$ cat src/rtl/hififo_pkg.sv
// Shared definitions for the hififo read-request path: arbiter FSM states and
// default tag/outstanding sizing.
package hififo_pkg;

  typedef enum logic [1:0] {
    StRun,
    StDrain,
    StHalt
  } hififo_state_e;

  localparam int unsigned TbitsDefault  = 5;
  localparam int unsigned MaxoutDefault = 8;

endpackage

$ cat src/rtl/hififo_rr_priority_pick.sv
// Rotating priority encoder: returns the first set request at or after start_i,
// wrapping around.
module hififo_rr_priority_pick #(
  parameter  int unsigned N  = 4,
  localparam int unsigned IW = (N > 1) ? $clog2(N) : 1
) (
  input  logic [N-1:0]  req_i,
  input  logic [IW-1:0] start_i,
  output logic          valid_o,
  output logic [IW-1:0] idx_o
);

  logic [IW-1:0] cand;

  always_comb begin
    valid_o = 1'b0;
    idx_o   = '0;
    cand    = '0;
    for (int unsigned k = 0; k < N; k++) begin
      cand = IW'((32'(start_i) + k) % N);
      if (!valid_o && req_i[cand]) begin
        valid_o = 1'b1;
        idx_o   = cand;
      end
    end
  end

endmodule

$ cat src/rtl/hififo_rr_arbiter.sv
// Round-robin read-request arbiter with tag allocation, per-source outstanding
// limits, completion tracking and an abort/drain/halt sequence.
module hififo_rr_arbiter
  import hififo_pkg::*;
#(
  parameter int unsigned NREQ   = 4,
  parameter int unsigned AMSB   = 63,
  parameter int unsigned TBITS  = TbitsDefault,
  parameter int unsigned MAXOUT = MaxoutDefault
) (
  input  logic                       clock,
  input  logic                       reset_n,
  input  logic [NREQ-1:0]            req_valid,
  input  logic [NREQ*(AMSB+1)-1:0]   req_addr,
  output logic [NREQ-1:0]            req_ready,
  output logic                       out_valid,
  output logic [AMSB:0]              out_addr,
  output logic [TBITS-1:0]           out_tag,
  input  logic                       out_ready,
  input  logic                       rc_valid,
  input  logic [TBITS-1:0]           rc_tag,
  input  logic                       rc_last,
  output logic [NREQ-1:0]            rc_done,
  input  logic                       abort,
  output logic                       halted,
  output logic                       err_tag
);

  localparam int unsigned NTAGS = 2 ** TBITS;
  localparam int unsigned SW    = (NREQ > 1) ? $clog2(NREQ) : 1;
  localparam int unsigned CW    = $clog2(MAXOUT + 1);
  localparam int unsigned AW    = AMSB + 1;

  hififo_state_e    state_q, state_d;
  logic             out_valid_q, out_valid_d;
  logic [AMSB:0]    out_addr_q, out_addr_d;
  logic [TBITS-1:0] out_tag_q, out_tag_d;
  logic [NTAGS-1:0] busy_q, busy_d;
  logic [SW-1:0]    owner_q [NTAGS];
  logic [CW-1:0]    cnt_q [NREQ];
  logic [CW-1:0]    cnt_d [NREQ];
  logic [SW-1:0]    rr_ptr_q, rr_ptr_d;
  logic [NREQ-1:0]  rc_done_q, rc_done_d;
  logic             err_q, err_d;

  logic [NREQ-1:0]  eligible;
  logic             src_found, tag_found, load_ok, grant;
  logic [SW-1:0]    src_idx;
  logic [TBITS-1:0] tag_idx;
  logic             release_tag;
  logic [SW-1:0]    rel_owner;

  always_comb begin
    eligible = '0;
    for (int unsigned i = 0; i < NREQ; i++) begin
      eligible[i] = req_valid[i] && (cnt_q[i] < CW'(MAXOUT));
    end
  end

  hififo_rr_priority_pick #(
    .N (NREQ)
  ) u_src_pick (
    .req_i   (eligible),
    .start_i (rr_ptr_q),
    .valid_o (src_found),
    .idx_o   (src_idx)
  );

  // Same encoder with a fixed start of 0 yields the lowest free tag.
  hififo_rr_priority_pick #(
    .N (NTAGS)
  ) u_tag_pick (
    .req_i   (~busy_q),
    .start_i ('0),
    .valid_o (tag_found),
    .idx_o   (tag_idx)
  );

  assign load_ok     = (state_q == StRun) && (!out_valid_q || out_ready);
  assign grant       = load_ok && src_found && tag_found;
  assign release_tag = rc_valid && rc_last && busy_q[rc_tag];
  assign rel_owner   = owner_q[rc_tag];

  always_comb begin
    req_ready = '0;
    for (int unsigned i = 0; i < NREQ; i++) begin
      req_ready[i] = grant && (src_idx == SW'(i));
    end
  end

  always_comb begin
    busy_d = busy_q;
    if (release_tag) busy_d[rc_tag] = 1'b0;
    if (grant)       busy_d[tag_idx] = 1'b1;

    out_valid_d = out_valid_q && !out_ready;
    out_addr_d  = out_addr_q;
    out_tag_d   = out_tag_q;
    rr_ptr_d    = rr_ptr_q;
    if (grant) begin
      out_valid_d = 1'b1;
      out_addr_d  = req_addr[32'(src_idx) * AW +: AW];
      out_tag_d   = tag_idx;
      rr_ptr_d    = (32'(src_idx) == NREQ - 1) ? '0 : src_idx + SW'(1);
    end

    // Increment and decrement may hit the same source in one cycle.
    for (int unsigned i = 0; i < NREQ; i++) begin
      cnt_d[i] = cnt_q[i] + CW'(grant && (src_idx == SW'(i)))
                          - CW'(release_tag && (rel_owner == SW'(i)));
    end

    rc_done_d = '0;
    if (release_tag) rc_done_d[rel_owner] = 1'b1;
    err_d = err_q | (rc_valid && rc_last && !busy_q[rc_tag]);

    state_d = state_q;
    case (state_q)
      StRun:   if (abort) state_d = StDrain;
      StDrain: if (!out_valid_d && (busy_d == '0)) state_d = StHalt;
      StHalt:  if (!abort) state_d = StRun;
      default: state_d = StRun;
    endcase
  end

  always_ff @(posedge clock or negedge reset_n) begin
    if (!reset_n) begin
      state_q     <= StRun;
      out_valid_q <= 1'b0;
      out_addr_q  <= '0;
      out_tag_q   <= '0;
      busy_q      <= '0;
      rr_ptr_q    <= '0;
      rc_done_q   <= '0;
      err_q       <= 1'b0;
      for (int unsigned t = 0; t < NTAGS; t++) owner_q[t] <= '0;
      for (int unsigned i = 0; i < NREQ; i++) cnt_q[i] <= '0;
    end else begin
      state_q     <= state_d;
      out_valid_q <= out_valid_d;
      out_addr_q  <= out_addr_d;
      out_tag_q   <= out_tag_d;
      busy_q      <= busy_d;
      rr_ptr_q    <= rr_ptr_d;
      rc_done_q   <= rc_done_d;
      err_q       <= err_d;
      if (grant) owner_q[tag_idx] <= src_idx;
      for (int unsigned i = 0; i < NREQ; i++) cnt_q[i] <= cnt_d[i];
    end
  end

  assign out_valid = out_valid_q;
  assign out_addr  = out_addr_q;
  assign out_tag   = out_tag_q;
  assign rc_done   = rc_done_q;
  assign halted    = (state_q == StHalt);
  assign err_tag   = err_q;

endmodule

$ cat config.mk
export PLATFORM = asap7
export DESIGN_NAME = hififo_rr_arbiter
export DESIGN_NICKNAME = d
export VERILOG_FILES = /design/src/rtl/hififo_pkg.sv /design/src/rtl/hififo_rr_priority_pick.sv /design/src/rtl/hififo_rr_arbiter.sv
export SDC_FILE = /design/constraint.sdc
export NUM_CORES = 1
export LEC_CHECK = 0
export ABC_AREA = 1
export BUFFER_PORTS_ARGS = -buffer_cell BUFx2_ASAP7_75t_R
export CORE_UTILIZATION = 40
export CORNER = TC
export CTS_CLUSTER_DIAMETER = 40
export DETAILED_ROUTE_END_ITERATION = 8
export GPL_TIMING_DRIVEN = 1
export MAX_ROUTING_LAYER = M5
export PLACE_DENSITY_LB_ADDON = 0.2
export SKIP_LAST_GASP = 1
export SYNTH_ARGS = -nofsm -noshare
export SYNTH_HDL_FRONTEND = slang
export SYNTH_SLANG_ARGS = --single-unit
$ cat constraint.sdc
# times in ps, capacitances in fF
create_clock -name clock -period 790 [get_ports clock]
set_clock_uncertainty 5 [all_clocks]
set_input_delay 79 -clock clock [delete_from_list [all_inputs] [get_ports clock]]
set_output_delay 79 -clock clock [all_outputs]
set_load 5 [all_outputs]
After elaboration in Yosys (flattened, before gate mapping) --
Cells that the tools add are included.
Storage, ports and cells: register bits 191, latch bits 0, bits in writable memories 0, ROM bits 0, bits of input ports 271, output and inout port bits 80, logic and storage cells 296, memories 0
Operators by class: $add $sub $neg 12, $mul 0, divide/modulo/power cells 0, $lt $le $gt $ge 17, eq/ne operators 11, shifts and indexed selects 1, mux-type cells 102, bitwise gates (word level) 7, reduce and logical (&&, ||, !) cells 102
Operators with widths (number):
- 256-bit by 9-bit indexed part select with 64-bit output | 1
- 5-bit two-way mux | 16
- 64-bit bitwise mux | 1
- 32-bit two-way mux | 2
- 32-bit inverter | 2
- 1-bit logical AND | 58
- 1-bit two-way mux | 46
- 1-bit logical NOT | 38
- 4-bit two-way mux | 9
- 32-bit bitwise AND | 1
- 32-bit logical NOT | 1
- 32-bit bitwise OR | 1
- 2-bit two-way mux | 13
- 4-bit by 1-bit adder with 4-bit output | 4
- 4-bit less-than comparator, second input constant | 4
- 4-bit by 1-bit subtractor with 4-bit output | 4
- 2-bit by 3-bit less-than comparator with 1-bit output, second input constant | 5
- 6-bit greater-or-equal comparator, second input constant | 2
- 5-bit by 6-bit less-than comparator with 1-bit output, second input constant | 2
- 3-bit two-way mux | 4
- 5-bit inverter with 6-bit output | 2
- 2-bit binary-select mux with 5-bit select | 1
- 1-bit demux with 5-bit select | 2
- 2-bit demux with 5-bit select | 1
- 16 further kinds | 32

Depth between registers and ports, before layout --
Gate-level depths: netlist of run 1.
word-level depth 105, depth in mapped cells 25, gate-level depth less buffers 24

Cells and area by module --
A second synthesis of run 1 with hierarchy kept.
Unflattened totals: cells, all modules 2329, area, all modules 277.574 sq um
By module, submodules not included:
- hififo_rr_arbiter | instances 1, cells each 1387, area each 182.337 sq um, seq. area each 72.404 sq um
- hififo_rr_priority_pick at u_tag_pick | instances 1, cells each 894, area each 89.652 sq um, seq. area each 0.000 sq um
- hififo_rr_priority_pick at u_src_pick | instances 1, cells each 48, area each 5.584 sq um, seq. area each 0.000 sq um

Worst setup path after synthesis of run 1 --
No wires, ideal clock.
path type reg2out, start register busy_q[0], end output req_ready[1], data arrival time 563.0 ps, data required time 706.0 ps, setup slack 143.0 ps, cell stages (with the launch flop) 21, path buffers 3, path through DFFASRHQNx1 NOR2x2 NAND3x1 NOR3x1 NAND3x1 NOR3x1 NAND3x1 NOR3x1 NAND3x1 NOR3x1 NAND3x1 NOR3x1 NAND3x1 NOR3x1 NAND3x1 NOR3x1 AOI21x1 BUFx3 BUFx3 BUFx3 AND2x2
On the way: cells in the longest elaborated chain, start to end 97
RTL lines:
- from (decl) | RTL line hififo_rr_arbiter.sv:38 | logic [NTAGS-1:0] busy_q, busy_d;
- from (signal assigned) | RTL line hififo_rr_arbiter.sv:143 | busy_q <= busy_d;
- 32-bit inverter (*) | RTL line hififo_rr_arbiter.sv:73 | .req_i (~busy_q),
- 1-bit two-way mux (*) | RTL line hififo_rr_priority_pick.sv:21 | if (!valid_o && req_i[cand]) begin
- 1-bit logical NOT | RTL line hififo_rr_priority_pick.sv:21
- 1-bit logical AND | RTL line hififo_rr_priority_pick.sv:21
- 1-bit two-way mux (*) | RTL line hififo_rr_priority_pick.sv:21
- 1-bit logical NOT | RTL line hififo_rr_priority_pick.sv:21
- 1-bit logical AND | RTL line hififo_rr_priority_pick.sv:21
- 1-bit two-way mux (*) | RTL line hififo_rr_priority_pick.sv:21
- (+81 left out)
- 1-bit logical NOT | RTL line hififo_rr_priority_pick.sv:21
- 1-bit logical AND | RTL line hififo_rr_priority_pick.sv:21
- 1-bit two-way mux (*) | RTL line hififo_rr_priority_pick.sv:21
- 1-bit logical NOT | RTL line hififo_rr_priority_pick.sv:21
- 1-bit logical AND | RTL line hififo_rr_priority_pick.sv:21
- 1-bit two-way mux (*) | RTL line hififo_rr_priority_pick.sv:21
- 1-bit logical AND (*) | RTL line hififo_rr_arbiter.sv:80 | assign grant = load_ok && src_found && tag_found;
- 1-bit logical AND (*) | RTL line hififo_rr_arbiter.sv:87 | req_ready[i] = grant && (src_idx == SW'(i));
- to (decl) | RTL line hififo_rr_arbiter.sv:15 | output logic [NREQ-1:0] req_ready,
Mark *: on every way between the ends. The rest lies on a longest branch, timed or not.

Worst setup path in the final report of run 1 --
start register busy_q[0], end output req_ready[3]
The elaborated chain is that of the path after synthesis.

==> flow_metrics.tcl, run 1 <==
set metrics [dict create \
    status "finished, final reports clean" \
    viasPerCell 7.087 \
    die_w_um 23.77 \
    final_cell_area_um2 232.1 \
    post_drt_wl_per_cell_um 2.296 \
    leakagePower_nw 172.9 \
    cp.required_ps 706 \
    fin_crit_sh 0.9227 \
    core.rowCount 80 \
    drt_wl_total_mm 4.944 \
    ff2ff_setup_slack_ps 79 \
    worst_pin_slew_ps 235.8 \
    grt_pass1_wl_mm 7.555 \
    syn_area_um2 189.5 \
    synth_cell_types 36 \
    setup_tns_ps 0 \
    cts_root_buffer "BUFx8" \
    fmax_mhz 1372 \
    drtIter0Drc 381 \
    setup_violations 0 \
    p_per_area_nw_per_um2 7954 \
    slew_headroom 0.2630 \
    ios 351 \
    total_power_mw 1.846 \
    maxCapViolCount 0 \
    final_cell_mix "349 x BUFx2, 264 x INVx1, 191 x DFFASRHQNx1, 191 x TIEHIx1, 183 x NOR2x1" \
    cts_hold_buf 0 \
    vias 15260 \
    gp_congestion 0.6430 \
    yosysTopAreaCellShare 0.3821 \
    yosys.area.top_type "DFFASRHQNx1" \
    syn_inst 1480 \
    place_area_um2 223.6 \
    clk_latency_ps 81 \
    ctsHtreeMaxLevel 4 \
    dp_hpwl_mm 3.688 \
    final_nets 2255 \
    worstPathArrival_ps 645 \
    coreArea_um2 468.9 \
    synth_area_leaders "DFFASRHQNx1 38%, NOR2x1 8.4%, OA21x2 8.4%, AO21x1 7.3%, INVx1 6.1%" \
    rsz0062_at_grt "no" \
    peakVddDrop_mv 5.132 \
    cts_tree "done" \
    finalCriticalPeriod_ps 728.9 \
    clk_pin_slew_ps 14 \
    initial_utilization 0.4041 \
    syn_area_per_cell_um2 0.1280 \
    slew_viol_final 0 \
    regToRegEndpoint "state_q[0]" \
    diodes 0 \
    ctsResizeCount 0 \
    grt.overflow.total 0 \
    grt_max_degree 124 \
    critPathLaunchType "register" \
    grt_pass1_vias 14000 \
    layout_commonest_cell "BUFx2" \
    track_usage 0.1353 \
    synth-seq-area-share 0.3821 \
    whs_ps 3.707 \
    ant_nets 0 \
    die_area_um2 564.8 \
    worst_setup_path_end_kind "output port" \
    layout-drive-gt1-share 0.3347 \
    synth-seq-cells 191 \
    worstPathMaxFanout 5 \
    areaGrowthSynthToFinish_pct 22.47 \
    cts_sinks 191 \
    worstRegToRegCells 26 \
    die_h_um 23.77 \
    io_buffers 350 \
    r2r_start "busy_q[0]" \
    cts_buffer_depth 2 \
    hold_violations 0 \
    dr.pass1.iters 5 \
    crit_type "reg -> out" \
    hold_path.class "in -> async" \
    drc 0 \
    cts_buffers 17 \
    synth_warnings 1 \
]
==> how the worst max path moves through the flow <==
stage,end,start,depth (start not counted)
after floorplan,req_ready[1],busy_q[0],20
after global placement,state_q[0],busy_q[0],24
after detailed placement,state_q[0],busy_q[0],24
after CTS,req_ready[0],busy_q[0],19
after global routing,req_ready[3],busy_q[0],18
final,req_ready[3],busy_q[0],18
==> cells by family (layout without fill, tap and decap cells) <==
kind of cell,after synthesis,count (layout),share of synthesized area
fa+ha+maj,4,4,0.004309
flops,191,191,0.3821
other cells,1,191,0.0002308
buf+inv,353,676,0.09587
xor+xnor,20,20,0.01693
simple gates,416,416,0.2177
compound gates,495,495,0.2829
==> cell type report <==
| class | count | area [µm²] |
|---|---|---|
| Sequential cell | 191 | 72.40 |
| Tap cell | 160 | 4.666 |
| Tie cell | 191 | 8.354 |
| Clock inverter | 9 | 1.021 |
| Timing Repair Buffer | 377 | 28.56 |
| Inverter | 267 | 11.72 |
| Multi-Input combinational cell | 935 | 98.88 |
| Fill cell | 2580 | 236.8 |
| Clock buffer | 23 | 6.474 |
==> worst max-delay path, stage by stage, from the launching register on <==
cell and delay, ps:
DFFASRHQNx1 78, NOR2x2 30, NAND3x1 28, NOR3x1 20
NAND3x1 26, NOR3x1 20, NAND3x1 26, NOR3x1 20
NAND3x1 28, NOR3x1 22, NAND3x1 26, NOR3x1 21
NAND3x1 26, NOR3x1 21, NAND3x1 22, NOR3x1 26
AOI21x1 31, AND3x1 50, BUFx2 38
==> synth_stat cells, drive strengths merged <==
library cell  number
INV              267
AND4               3
AO21             158
AND5               2
AOI21             36
OR5                4
NOR3              15
AO221             71
OAI21             27
AO22              43
DFFASRHQN        191
TIEHI              1
OA21             156
NOR2             187
OR3                9
NAND3             20
XNOR2              8
OR2                1
NAND2             79
OR4                6
AND3              34
XOR2              12
FA                 4
AOI211             1
BUF               86
OA211              3
AND2              56
==> state kept, by name (all words and copies together), names as in the netlist <==
name and count:
out_addr 64, owner_q 64, busy_q 32, cnt_q 16, out_tag 5, rc_done 4
rr_ptr_q 2, state_q 2, err_tag 1, out_valid 1
==> through the flow <==
| stage | cells | utilization | setup WS [ps] |
|---|---|---|---|
| floorplan | 1670 | - | 143.0 |
| global placement | 2114 | 0.4769 | 76.54 |
| detailed placement | 2114 | 0.4769 | 66.45 |
| CTS | 2149 | 0.4935 | 19.27 |
| global route | 2153 | 0.4950 | 34.26 |
| finish | 2153 | 0.4950 | 61.06 |
==> power breakdown <==
group	internal, mW	switching [mW]	total [mW]
registers	0.352	0.0644	0.417
logic	0.505	0.625	1.13
clock network	0.178	0.121	0.299
total	1.04	0.811	1.85
==> metal layers <==
metal	wire, µm	global-route usage	vias up	share of wire
M7	0	-	-	0
M6	0	-	0	0
M5	235	0.03151	0	0.048
M4	553	0.02709	228	0.11
M3	2268	0.2016	962	0.46
M2	1887	0.2498	8384	0.38
M1	-	-	5684	-
==> repair_timing <==
action	4_1_cts	5_1_grt
setup buffers	3	3
pin swaps	1	1
setup endpoints to repair	1	1
(Power assumes the default switching activity.)
==> run 2: changes to the inputs <==
--- a/config.mk
+++ b/config.mk
@@ -14,7 +14,9 @@
 export GPL_TIMING_DRIVEN = 1
 export MAX_ROUTING_LAYER = M5
 export PLACE_DENSITY_LB_ADDON = 0.2
+export REMOVE_ABC_BUFFERS = 1
 export SKIP_LAST_GASP = 1
 export SYNTH_ARGS = -nofsm -noshare
 export SYNTH_HDL_FRONTEND = slang
 export SYNTH_SLANG_ARGS = --single-unit
+export TNS_END_PERCENT = 1
==> run 2 against run 1 <==
Compared with the run above:
- via count is 1.5% lower
- largest cell class unchanged
- highest routed layer unchanged
- clock power rose by 1%
- worst hold slack better by 8.2 ps
==> flow_metrics.tcl, run 2 (synthesized netlist as in run 1, its figures left out) <==
set metrics [dict create \
    dp_hpwl_mm 3.804 \
    finalCriticalPeriod_ps 755.2 \
    final_cell_mix "350 x BUFx2, 264 x INVx1, 191 x DFFASRHQNx1, 191 x TIEHIx1, 183 x NOR2x1" \
    viasPerCell 7.008 \
    p_comb_frac 0.609 \
    p_per_area_nw_per_um2 8003 \
    regToRegEndpoint "owner_q[59]" \
    hold_path.class "in -> async" \
    fin_crit_sh 0.9560 \
    ant_nets 0 \
    coreArea_um2 468.9 \
    gp_congestion 0.6752 \
    final_util 0.4932 \
    clk_latency_ps 85 \
    ctsHtreeMaxLevel 4 \
    instances_no_fill 2144 \
    post_drt_wl_per_cell_um 2.342 \
    grt.overflow.total 0 \
    drtIter0Drc 414 \
    die_area_um2 564.8 \
    peakVddDrop_mv 4.209 \
    cts_tree "done" \
    core.rowCount 80 \
    fmax_mhz 1324 \
    rsz0062_at_grt "no" \
    r2r_start "busy_q[4]" \
    ff2ff_setup_slack_ps 66 \
    setup_tns_ps 0 \
    status "finished, final reports clean" \
    seqPwrFrac 0.227 \
    p_int_mw 1.034 \
    grt_pass1_vias 14170 \
    cts_buffers 17 \
    grt_max_degree 107 \
    io_buffers 350 \
    worstPathMaxFanout 17 \
    p_sw_frac 0.4413 \
    fill_cells 2539 \
    initial_utilization 0.4041 \
    cts_sinks 191 \
    clk_pin_slew_ps 16 \
    leakagePower_nw 170.9 \
    worstRegToRegCells 21 \
    ios 351 \
    crit_type "reg -> out" \
    setup_violations 0 \
    cts_buffer_depth 2 \
    worstPathArrival_ps 671 \
    die_h_um 23.77 \
    layout_commonest_cell "BUFx2" \
    dp_cells 2110 \
    diodes 0 \
    vias 15030 \
    p_clk_frac 0.164 \
    final_nets 2246 \
    slew_headroom 0.1321 \
    p_switching_mw 0.8168 \
    grt_pass1_wl_mm 7.625 \
    maxCapViolCount 0 \
    layout-drive-gt1-share 0.3322 \
    slew_viol_final 0 \
    dr.pass1.iters 4 \
    whs_ps 11.92 \
    critPathLaunchType "register" \
    drc 0 \
    drt_wl_total_mm 5.021 \
    die_w_um 23.77 \
    track_usage 0.1406 \
    cp.required_ps 706 \
    worst_setup_path_end_kind "output port" \
    cts_root_buffer "BUFx8" \
    hold_violations 0 \
    worst_pin_slew_ps 277.7 \
    areaGrowthSynthToFinish_pct 22.04 \
]
==> run 2: changes by cell type in the layout (fill, tap and decap cells not counted), sizes merged <==
| cell | before | now |
|---|---|---|
| BUF | 400 | 390 |
| CKINVDC | 1 | 2 |
==> run 2: area by class of cell <==
cell class / count / area [µm²] / area share
Clock buffer: 22 / 6.299 / 0.02723
Clock inverter: 10 / 1.458 / 0.006304
Inverter: 267 / 11.72 / 0.05069
Multi-Input combinational cell: 935 / 98.90 / 0.4276
Sequential cell: 191 / 72.40 / 0.3131
Tap cell: 160 / 4.666 / 0.02017
Tie cell: 191 / 8.354 / 0.03612
Timing Repair Buffer: 368 / 27.47 / 0.1188
==> run 2: what timing repair did <==
item,CTS,global route
setup endpoints to repair,0,2
setup buffers,0,1
hold buffers,0,1
endpoints found under the hold margin,0,1
resized for setup,0,1
==> run 2: power by group through the flow <==
stage	clock (mW)	combinational [mW]	sequential, mW
after floorplan	0	0.919	0.414
after global placement	0	1.12	0.423
final	0.303	1.13	0.419
after detailed placement	0	1.13	0.423
after global routing	0.318	1.18	0.425
after CTS	0.308	1.13	0.419
==> run 2: worst max-delay path by stage <==
stage,startpoint,end,slack [ps],cells past startpoint
global placement,busy_q[0],owner_q[56],86,21
finish,busy_q[4],req_ready[3],35,19
floorplan,busy_q[0],cnt_q[7],-497,20
global route,busy_q[4],req_ready[3],3,19
detailed placement,busy_q[0],owner_q[56],82,21
CTS,busy_q[0],req_ready[3],25,19
==> run 2: per-layer routing <==
| layer | wire, µm | vias up | share of wire | global-route usage |
|---|---|---|---|---|
| M7 | 0 | - | 0 | - |
| M6 | 0 | 0 | 0 | - |
| M5 | 149 | 0 | 0.030 | 0.02409 |
| M4 | 683 | 164 | 0.14 | 0.06312 |
| M3 | 2279 | 1018 | 0.45 | 0.2017 |
| M2 | 1908 | 8177 | 0.38 | 0.2440 |
| M1 | - | 5667 | - | - |
==> run 2: per-stage QoR <==
stage                     total power, mW  area (µm²)  setup WS [ps]
after floorplan                     1.332       191.3         -496.7
after global placement              1.545       223.3          86.34
after detailed placement            1.551       223.3          82.32
after CTS                           1.856       231.1          25.33
after global routing                1.924       231.3          2.910
final                               1.851       231.3          34.77
==> run 2: critical path, stage by stage, from the launching register on <==
cell	delay (ps)
DFFASRHQNx1	72
INVx1	25
NAND3x1	30
NOR3x1	20
NAND3x1	26
NOR3x1	20
NAND3x1	26
NOR3x1	21
NAND3x1	29
NOR3x1	22
NAND3x1	27
NOR3x1	21
NAND3x1	26
NOR3x1	20
NAND3x1	21
NOR3x1	26
AOI21x1	23
BUFx3	41
AND3x2	49
BUFx2	33
==> run 3: changes to the inputs <==
==> constraint.sdc (replaced) <==
# times in ps, capacitances in fF
create_clock -name clock -period 781 [get_ports clock]
set_clock_uncertainty 5 [all_clocks]
set_input_delay 78.1 -clock clock [delete_from_list [all_inputs] [get_ports clock]]
set_output_delay 78.1 -clock clock [all_outputs]
set_load 5 [all_outputs]
==> run 3 against run 2 <==
Compared with the run above:
- final area about the same
- combinational power about the same
- clock-buffer cell count up 2
- first-iteration DRC count up 2.7%
- sequential share of layout area about the same
- largest cell class unchanged
- critical path depth unchanged
- largest power group unchanged
- critical endpoint unchanged
==> flow_metrics.tcl, run 3 (synthesized netlist as in run 1, its figures left out) <==
set metrics [dict create \
    dr.pass1.iters 5 \
    grt_pass1_vias 14220 \
    cts_root_buffer "BUFx8" \
    critical_path.n_buffers_inverters 2 \
    final_nets 2250 \
    leakagePower_nw 171.1 \
    cp_top_family "simple AND/OR/NAND/NOR gates" \
    path_depth 19 \
    maxCapViolCount 0 \
    grt_pass1_wl_mm 7.729 \
    ant_nets 0 \
    ctsHtreeMaxLevel 4 \
    total_power_mw 1.867 \
    worstPathMaxFanout 41 \
    drc 0 \
    status "finished, final reports clean" \
    cts_buffers 17 \
    dp_hpwl_mm 3.924 \
    diodes 0 \
    worstRegToRegCells 22 \
    post_drt_wl_per_cell_um 2.383 \
    die_h_um 23.77 \
    cts_tree "done" \
    layout-drive-gt1-share 0.3335 \
    p_per_area_nw_per_um2 8067 \
    pre_cts_ws_ps 96.02 \
    fin_crit_sh 0.9713 \
    setup_violations 0 \
    crit_type "reg -> out" \
    final_cell_mix "352 x BUFx2, 264 x INVx1, 191 x DFFASRHQNx1, 191 x TIEHIx1, 183 x NOR2x1" \
    vias 15310 \
    worst_pin_slew_ps 292.3 \
    hold_path.class "in -> async" \
    grt.overflow.total 0 \
    critical_path.cell_chain "NOR2x2, NAND3x1, NOR3x1, NAND3x1, NOR3x1, NAND3x1, NOR3x1, NAND3x1, NOR3x1, NAND3x1, NOR3x1, NAND3x1, NOR3x1, NAND3x1, NOR3x1, AOI21x1, BUFx6f, AND3x2, BUFx2" \
    worst_setup_path_end_kind "output port" \
    p_switching_mw 0.8228 \
    die_w_um 23.77 \
    whs_ps 9.020 \
    worstPathArrival_ps 675 \
    cts_sinks 191 \
    areaGrowthSynthToFinish_pct 22.14 \
    drtIter0Drc 425 \
    clk_pin_slew_ps 14 \
    p_sw_frac 0.4406 \
    grt_max_degree 87 \
    core.rowCount 80 \
    drt_wl_total_mm 5.118 \
    peakVddDrop_mv 3.733 \
    ios 351 \
    p_clk_frac 0.163 \
    final.setup.worst_slack_ps 22.43 \
    fmax_mhz 1318 \
    hold_violations 0 \
    viasPerCell 7.128 \
    rsz0062_at_grt "yes" \
    fill_cells 2561 \
    io_buffers 350 \
    finalCriticalPeriod_ps 758.6 \
    slowest_stage "DFFASRHQNx1" \
    die_area_um2 564.8 \
    clk_latency_ps 86 \
    gp_congestion 0.6848 \
    cp.required_ps 698 \
    slew_viol_final 0 \
    seqPwrFrac 0.227 \
    layout_commonest_cell "BUFx2" \
    slowest_delay_ps 78 \
    critPathLaunchType "register" \
    cts_buffer_depth 2 \
    initial_utilization 0.4041 \
    slew_headroom 0.08659 \
    coreArea_um2 468.9 \
    p_comb_frac 0.610 \
    p_int_mw 1.044 \
    track_usage 0.1433 \
]
run 3: final timing paths:
check / from / to / slack, ps
max: busy_q[0] / req_ready[3] / 22
min: reset_n / busy_q[28] / 9
max reg2reg: busy_q[0] / owner_q[3] / 80
min reg2reg: err_tag / err_tag / 51
max in group asynchronous: reset_n / out_addr[23] / 609
min in group clock: abort / state_q[1] / 15
run 3: layout make-up:
class                      instances  area, µm²  share of cell area
clock buffer                      24      6.444             0.02784
multi-input combinational        935      98.90              0.4273
timing repair buffer             372      27.76              0.1199
sequential                       191      72.40              0.3128
tap                              160      4.666             0.02016
clock inverter                     8      1.210            0.005228
tie                              191      8.354             0.03609
inverter                         267      11.72             0.05065
run 3: layer usage:
layer	global-route usage	vias up	share of wire	wire length, µm
M5	0.03072	0	0.036	184
M6	-	0	0	0
M1	-	5675	-	-
M4	0.06628	174	0.15	758
M3	0.2014	1097	0.45	2280
M2	0.2467	8364	0.37	1894
M7	-	-	0	0
run 3: power by group through the flow:
stage / registers (mW) / clock network (mW) / logic (mW)
CTS: 0.425 / 0.308 / 1.14
floorplan: 0.419 / 0 / 0.929
global route: 0.430 / 0.318 / 1.19
detailed placement: 0.428 / 0 / 1.14
global placement: 0.428 / 0 / 1.14
finish: 0.425 / 0.304 / 1.14
run 3: metrics by stage:
step | setup TNS (ps) | cell area, µm² | utilization | cells
after floorplan | -61195 | 191.3 | - | 1584
after global placement | 0 | 223.5 | 0.4767 | 2113
after detailed placement | 0 | 223.5 | 0.4767 | 2113
after CTS | 0 | 231.2 | 0.4931 | 2145
after global routing | -24.11 | 231.5 | 0.4936 | 2148
final | 0 | 231.5 | 0.4936 | 2148
run 3: repair_timing:
action                                 4_1_cts  5_1_grt
hold buffers                                 0        1
setup buffers                                0        2
setup endpoints to repair                    0        3
resized for setup                            0        1
endpoints found under the hold margin        0        3
